==> src/rtl/ptp_ts_queue.sv <==
// Latches the RTC timestamp at each SFD, pairs it with the later PTP header fields and queues the record for the host.
// Build option: define PTP_TSQ_EVENT_FILTER_EN to keep only event messages (messageType 0..3).
module ptp_ts_queue #(
  parameter int DEPTH       = 8,
  parameter int ADDR_W      = 3,
  parameter int HDR_TIMEOUT = 64
) (
  input  logic              ptp_clk,
  input  logic              ptp_rst_n,
  input  logic              sfd_stb,
  input  logic [79:0]       ts_in,
  input  logic              hdr_vld,
  input  logic              hdr_is_ptp,
  input  logic [3:0]        hdr_msg_type,
  input  logic [15:0]       hdr_seq_id,
  input  logic              frm_abort,
  input  logic              pop,
  output logic              q_vld,
  output logic [79:0]       q_ts,
  output logic [3:0]        q_msg_type,
  output logic [15:0]       q_seq_id,
  output logic [ADDR_W:0]   q_count,
  output logic              ovf,
  output logic [7:0]        drop_cnt,
  input  logic              clr_stat,
  output logic              fsm_state
);

  localparam int REC_W = 100;
  localparam logic [7:0]      TIMER_INIT = 8'(HDR_TIMEOUT);
  localparam logic [ADDR_W:0] FULL_CNT   = (ADDR_W + 1)'(DEPTH);

  typedef enum logic {IDLE = 1'b0, WAIT_HDR = 1'b1} state_t;

  state_t            state, state_nxt;
  logic              capture, commit_req, type_ok;
  logic [7:0]        timer;
  logic [79:0]       ts_hold;
  logic              rec_vld;
  logic [3:0]        rec_type;
  logic [15:0]       rec_seq;
  logic [ADDR_W:0]   wr_ptr, rd_ptr;
  logic [REC_W-1:0]  mem [DEPTH];
  logic              full, do_pop, do_write, do_drop;

`ifdef PTP_TSQ_EVENT_FILTER_EN
  assign type_ok = (hdr_msg_type <= 4'h3);
`else
  assign type_ok = 1'b1;
`endif

  always_ff @(posedge ptp_clk or negedge ptp_rst_n) begin
    if (!ptp_rst_n) state <= IDLE;
    else            state <= state_nxt;
  end

  // An SFD landing on the FIFO write cycle of the previous frame is ignored:
  // one capture per frame.
  always_comb begin
    state_nxt  = state;
    capture    = 1'b0;
    commit_req = 1'b0;
    case (state)
      IDLE: begin
        if (sfd_stb && !rec_vld) begin
          capture   = 1'b1;
          state_nxt = WAIT_HDR;
        end
      end
      WAIT_HDR: begin
        if (frm_abort) begin
          state_nxt = IDLE;
        end else if (sfd_stb) begin
          capture = 1'b1;
        end else if (hdr_vld) begin
          commit_req = hdr_is_ptp && type_ok;
          state_nxt  = IDLE;
        end else if (timer == 8'd1) begin
          state_nxt = IDLE;
        end
      end
      default: state_nxt = IDLE;
    endcase
  end

  assign fsm_state = (state == WAIT_HDR);

  always_ff @(posedge ptp_clk or negedge ptp_rst_n) begin
    if (!ptp_rst_n) begin
      timer    <= '0;
      ts_hold  <= '0;
      rec_vld  <= 1'b0;
      rec_type <= '0;
      rec_seq  <= '0;
    end else begin
      if (capture) begin
        ts_hold <= ts_in;
        timer   <= TIMER_INIT;
      end else if (state == WAIT_HDR && state_nxt == WAIT_HDR) begin
        timer <= timer - 8'd1;
      end
      rec_vld <= commit_req;
      if (commit_req) begin
        rec_type <= hdr_msg_type;
        rec_seq  <= hdr_seq_id;
      end
    end
  end

  // pop is an accept strobe: it takes effect only while q_vld is high, and the
  // head entry is consumed on that edge.
  assign q_count  = wr_ptr - rd_ptr;
  assign q_vld    = (q_count != '0);
  assign full     = (q_count == FULL_CNT);
  assign do_pop   = pop && q_vld;
  assign do_write = rec_vld && (!full || do_pop);
  assign do_drop  = rec_vld && full && !do_pop;

  always_ff @(posedge ptp_clk or negedge ptp_rst_n) begin
    if (!ptp_rst_n) begin
      wr_ptr <= '0;
      rd_ptr <= '0;
      for (int i = 0; i < DEPTH; i++) mem[i] <= '0;
    end else begin
      if (do_write) begin
        mem[wr_ptr[ADDR_W-1:0]] <= {ts_hold, rec_type, rec_seq};
        wr_ptr <= wr_ptr + 1'b1;
      end
      if (do_pop) rd_ptr <= rd_ptr + 1'b1;
    end
  end

  // Head is read straight from storage, so it keeps the last popped record when empty.
  assign {q_ts, q_msg_type, q_seq_id} = mem[rd_ptr[ADDR_W-1:0]];

  always_ff @(posedge ptp_clk or negedge ptp_rst_n) begin
    if (!ptp_rst_n) begin
      ovf      <= 1'b0;
      drop_cnt <= '0;
    end else if (clr_stat) begin
      ovf      <= 1'b0;
      drop_cnt <= '0;
    end else if (do_drop) begin
      ovf <= 1'b1;
      if (drop_cnt != 8'hFF) drop_cnt <= drop_cnt + 8'd1;
    end
  end

endmodule

==> config.mk <==
export PLATFORM = asap7
export DESIGN_NAME = ptp_ts_queue
export DESIGN_NICKNAME = d
export VERILOG_FILES = /design/src/rtl/ptp_ts_queue.sv
export SDC_FILE = /design/constraint.sdc
export NUM_CORES = 2
export LEC_CHECK = 0
export BUFFER_PORTS_ARGS = -buffer_cell BUFx2_ASAP7_75t_R
export CAP_MARGIN = 20
export CORE_UTILIZATION = 37
export CORNER = TC
export DETAILED_ROUTE_END_ITERATION = 16
export PLACE_DENSITY = 0.6
export SLEW_MARGIN = 20
export SYNTH_ARGS = -nofsm -noshare
export SYNTH_HDL_FRONTEND = slang
export SYNTH_SLANG_ARGS = --single-unit
==> constraint.sdc <==
# times in ps, capacitances in fF
create_clock -name ptp_clk -period 730 [get_ports ptp_clk]
set_input_delay 109.5 -clock ptp_clk [delete_from_list [all_inputs] [get_ports ptp_clk]]
set_output_delay 109.5 -clock ptp_clk [all_outputs]
set_load 10 [all_outputs]
* Word level (Yosys, flattened, before mapping) *
Cells that the tools add are included.

cells by class
  mux-type cells = 26
  $lt $le $gt $ge = 3
  $add $sub $neg = 5
  equal/unequal tests = 3
  bitwise operators = 3
  reduce and logical (&&, ||, !) cells = 16

operators with widths
  operator             count
  $bwmux 800           1
  $bmux 100 s3         1
  $demux 100 s3        1
  $mux 100             3
  $mux 8               5
  $mux 1               13
  $add 4x1->4 const B  2
  $add 8x1->8 const B  1
  $eq 8x1->1 const B   1
  $ge 4x4->1 const B   2
  $ne 8x8->1 const B   1
  $not 3->4            2
  $sub 8x1->8 const B  1
  $logic_and 1x1->1    7
  $reduce_bool 2->1    3
  $eq 4x4->1 const B   1
  $lt 4x1->1 const B   1
  $pmux 1 s2           2
  $reduce_bool 4->1    1
  $sub 4x4->4          1
  $logic_not 1->1      3
  $reduce_and 2->1     1
  $logic_or 1x1->1     1
  $not 1->1            1

storage, ports and cells
  register bits after elaboration = 927
  bits of input ports = 108
  logic and storage cells = 74
  output and inout port bits = 115

* Logic depth before layout (Yosys ltp) *
  word-level depth = 9
  mapped depth = 15
  mapped depth without buffers = 9

* Least setup slack after synthesis *
Ideal clock, no wire load.

  kind = reg2reg
  from = register rd_ptr[0]
  to = register mem[579] (netlist bit)
  arrival time = 458.6 ps
  required time = 706.0 ps
  slack = 247.5 ps
  stages on the path, launching flop included = 16
  buffers on the path = 6
  setup time = 24.0 ps
  clock period less this slack = 482.5 ps
  cell sequence = DFFASRHQNx1 > BUFx3 > INVx1 > BUFx2 > BUFx2 > NAND2x1 > FAx1 > XNOR2x2 > XNOR2x2 > OR2x2 > BUFx4f > OA31x2 > BUFx3 > BUFx2 > AND2x2 > AOI21x1

on the way
  word-level cells in the longest chain between the ends = 5
  elaborated cells between the ends (all ways) = 7
  those cells by class = 1 x add/sub; 1 x eq/ne; 5 x reduce/logical

RTL lines
  element                                                      line      source
  start, declared                                              42        logic [ADDR_W:0] wr_ptr, rd_ptr;
  start signal, assigned                                       129       if (do_pop) rd_ptr <= rd_ptr + 1'b1;
  $sub 4x4->4 (*)                                              112       assign q_count = wr_ptr - rd_ptr;
  named net q_count[2]                                         22        output logic [ADDR_W:0] q_count,
  $eq 4x4->1 / $reduce_bool 4->1 (equally long branches)       114, 113
  $logic_not 1->1 / $logic_and 1x1->1 (equally long branches)  116, 115
  $logic_or 1x1->1 (*)                                         116       assign do_write = rec_vld && (!full || do_pop);
  $logic_and 1x1->1 (*)                                        116
  end signal, assigned by index                                126       mem[wr_ptr[ADDR_W-1:0]] <= {ts_hold, rec_type, rec_seq};
  end, declared                                                43        logic [REC_W-1:0] mem [DEPTH];

Mark *: on every way through the listed nets, which the timed path passes. The rest lies on a longest branch.
A chain may end at the register's enable or synchronous reset.

* Worst setup path after layout *
  from = register rd_ptr[0]
  to = output port q_ts[29]

on the way
  word-level cells in the longest chain between the ends = 4

RTL lines
  element                                      line  source
  $not 3->4 (implied by the code)              134   assign {q_ts, q_msg_type, q_seq_id} = mem[rd_ptr[ADDR_W-1:0]];
  $bmux 100 s3                                 134
  $mux 100 (implied by the code) (2 in a row)  134
  end, declared                                19    output logic [79:0] q_ts,

No other way between the ends. The select of a mux whose other input is x is not followed.

==> impl_results.md <==
* Result of the run: complete, no violations
* Crit path from: rd_ptr[0]
* Kind of capture point of the worst setup path: output pin
* Tot Pwr at 7.41 mW
* Crit start category: register
* Data required time of the worst path at 621 ps
* Type of the setup path with the least slack: register to output pin
* Class of the worst hold path: input pin to async pin
* GR Layer Usage M3 at 19.9%
* YS warnings at 1
* Post-CTS setup buffer count at 0
* Routed length on M4 at 1640 microns
* Final standard cell utilization of the core at 41.0%
* Max-slew headroom at the worst pin at 9.22%
* Average wire per cell in the routed design at 2.90 microns
* CTS Hold Bufs at 0
* Reg2reg end: mem[505]
* Highest-count cells in the layout ignoring fill and taps: DFFASRHQNx1, TIEHIx1, AOI21x1
* Number of max-slew violations in the final report at 0
* Register share of total power at 35.9%
* Crit path max fanout at 89
* Clk sink count at 927
* Unrepaired setup endpoints after global routing: false
* Num CTS Buffers at 53
* Post-synthesis average cell area at 0.146 sq um
* Wire length of the first global-routing pass at 26,200 microns
* Drt total wl at 17,800 microns
* Peak supply drop at 4.95 mV
* Summed instance area of the synthesized netlist at 712 sq um
* Effective utilization at floorplan at 37.2%
* Vias post-DR at 48,900
* Time the worst path needs with I/O delays and setup at 686 ps
* Final worst clock skew at 12.9 ps
* Most heavily used metal layer in global routing: M2
* Vias in the first global route at 42,500
* Flop2flop setup slack at 164 ps
* # IOs at 223
* Ratio of routed vias to standard cells at 7.98
* Chip Width at 45.9 microns
* Die Footprint at 2100 sq um
* Net Sw Frac at 40.7%
* Share of final-layout standard cells stronger than drive strength 1 at 24.2%
* DRC violations left at 0
* Int Power at 4.39 mW
* Count of filler cells inserted in the layout at 9,309
* Core Footprint at 1920 sq um
* M2 GRT Util at 25.9%
* Number of buffers added on ports at 222
* CTS max path bufs at 3
* Number of synthesized register bits at 927
* Fraction of synthesis flops using an asynchronous set or reset pin at 100%
* Actual transition at the worst max-transition pin at 291 ps
* Areal power density over the cells at 9440 nW/um^2
* Leakage at 601 nW
* Global-route congestion overflow total at 0
* Post-DRT Antenna Nets at 0
* Synth unique cells at 36
* Number of nets in the layout at 5,788
* Startpoint of the lowest-slack register-to-register path: rd_ptr[0]
* Final-layout worst hold slack at 8.37 ps
* Max-cap violation count at 0
* Number of instances in the synthesized netlist at 4,882
* R2r worst-path depth at 7
* Number of levels in the clock H-tree at 2
* Final worst-path cycle share at 94.0%
* Area added between synthesis and finish at 10.3%
* Post-cts resize count at 0
* Dominant register cell in the synthesized netlist: DFFASRHQNx1
* DRT iter0 DRCs at 1,262
* Vertical die dimension at 45.9 microns
* Maximum number of pins on one net before global-route repair at 160
* Antenna diode count at 0
* Rows at 162
* CTS Root Cell: BUFx16f
* Clk Latency, worst-skew pair at 100 ps
* Critical path data arrival time at 576 ps
* End of the critical path: q_ts[29]
* Share of total power in combinational logic at 45.3%
* Post-DP HPWL at 9930 microns
* RePlAce Congestion at 0.540
* Sequential share of the synthesized area at 49.3%
* Detailed-routing wirelength on M2 at 7270 microns
* Peak Freq at 1460 MHz
* Total count of hold-check failures in the final report at 0
* M3 wire len at 8590 microns
* Clock input transition at the sequential cells of the worst setup and hold paths at 18 ps
* Net switching component of the power at 3.02 mW
* Clock tree from TritonCTS: done
* Setup violations, final at 0
* Number of optimization iterations in the first detailed-route pass at 4
* Setup Total Neg Slack at 0 ps
* Clock share of power at 18.9%
* Overall Global Routing Usage at 9.94%
* Grt M4 use at 1.79%
synthesized netlist by cell type (11+ instances only):
cell         count  area [sq um]
AND3x1         310          27.1
INVx1          422          18.5
NAND2x1        427          37.4
OA21x2         329          33.6
BUFx3           11         0.962
OA211x2        303          35.3
AOI21x1        685          79.9
DFFASRHQNx1    927           351
BUFx6f          21          3.06
OR3x1          108          9.45
AO21x1         300          26.2
AND2x2         296          25.9
NOR2x1         208          18.2
XNOR2x2         16          2.57
BUFx2          459          33.5
worst min path at each step:
stage	endpoint	from	cells past startpoint
after detailed placement	mem[403]	mem[403]	1
after CTS	rec_seq[3]	ptp_rst_n	1
after global placement	mem[680]	mem[680]	1
after floorplan	mem[699]	mem[699]	1
after global routing	rec_seq[3]	ptp_rst_n	1
final	rec_seq[3]	ptp_rst_n	1
cell type report:
cell class,count,area [sq um],share of cell area (%)
clock buffers,75,26.8,3.41
clock inverters,22,2.43,0.310
inverters,423,18.6,2.37
multi-input cells,3032,303,38.6
flip-flops and latches,927,351,44.8
well taps,406,11.8,1.51
tie cells,927,40.5,5.16
repair buffers,315,30.7,3.91
through the flow:
step	cells	cell area (sq um)	worst slack, ps
floorplan	5808	753	247
global placement	6018	751	177
detailed placement	6019	752	177
CTS	6116	781	62.7
global route	6127	785	35.7
finish	6127	785	44.1
logic make-up after synthesis:
family	share of synthesized area, %
adders and majority gates	0.0287
DFF	49.3
buffers and inverters	8.12
other	0.00614
xor gates and xnor gates	0.428
AOI/OAI and AO/OA	25.1
and+or+nand+nor	17.0
power by group through the flow:
| stage | sequential (mW) | combinational, mW | clock, mW |
|---|---|---|---|
| after floorplan | 2.51 | 2.97 | 0 |
| after global placement | 2.69 | 3.31 | 0 |
| after detailed placement | 2.70 | 3.32 | 0 |
| after CTS | 2.66 | 3.33 | 1.41 |
| after global routing | 2.69 | 3.50 | 1.46 |
| final | 2.66 | 3.35 | 1.40 |
state kept, by name (all words and copies together), names as in the netlist:
name / flops
timer: 8
rec_vld: 1
rec_seq: 16
ts_hold: 80
rec_type: 4
fsm_state: 1
rd_ptr: 4
ovf: 1
mem: 800
wr_ptr: 4
drop_cnt: 8
worst max-delay path, stage by stage (launching register included):
cell and delay [ps]:
DFFASRHQNx1 72, BUFx6f 48, BUFx10 58, BUFx24 59
OA211x2 78, OR3x1 30, OA21x2 20, BUFx2 37
layer usage:
metal  vias up  share of wire, %
M3        2840                48
M7           -                 0
M4         224               9.2
M1       16800                 -
M6           0                 0
M2       29000                41
M5           4               1.5
Note: power is estimated with default switching activity, not from simulation.
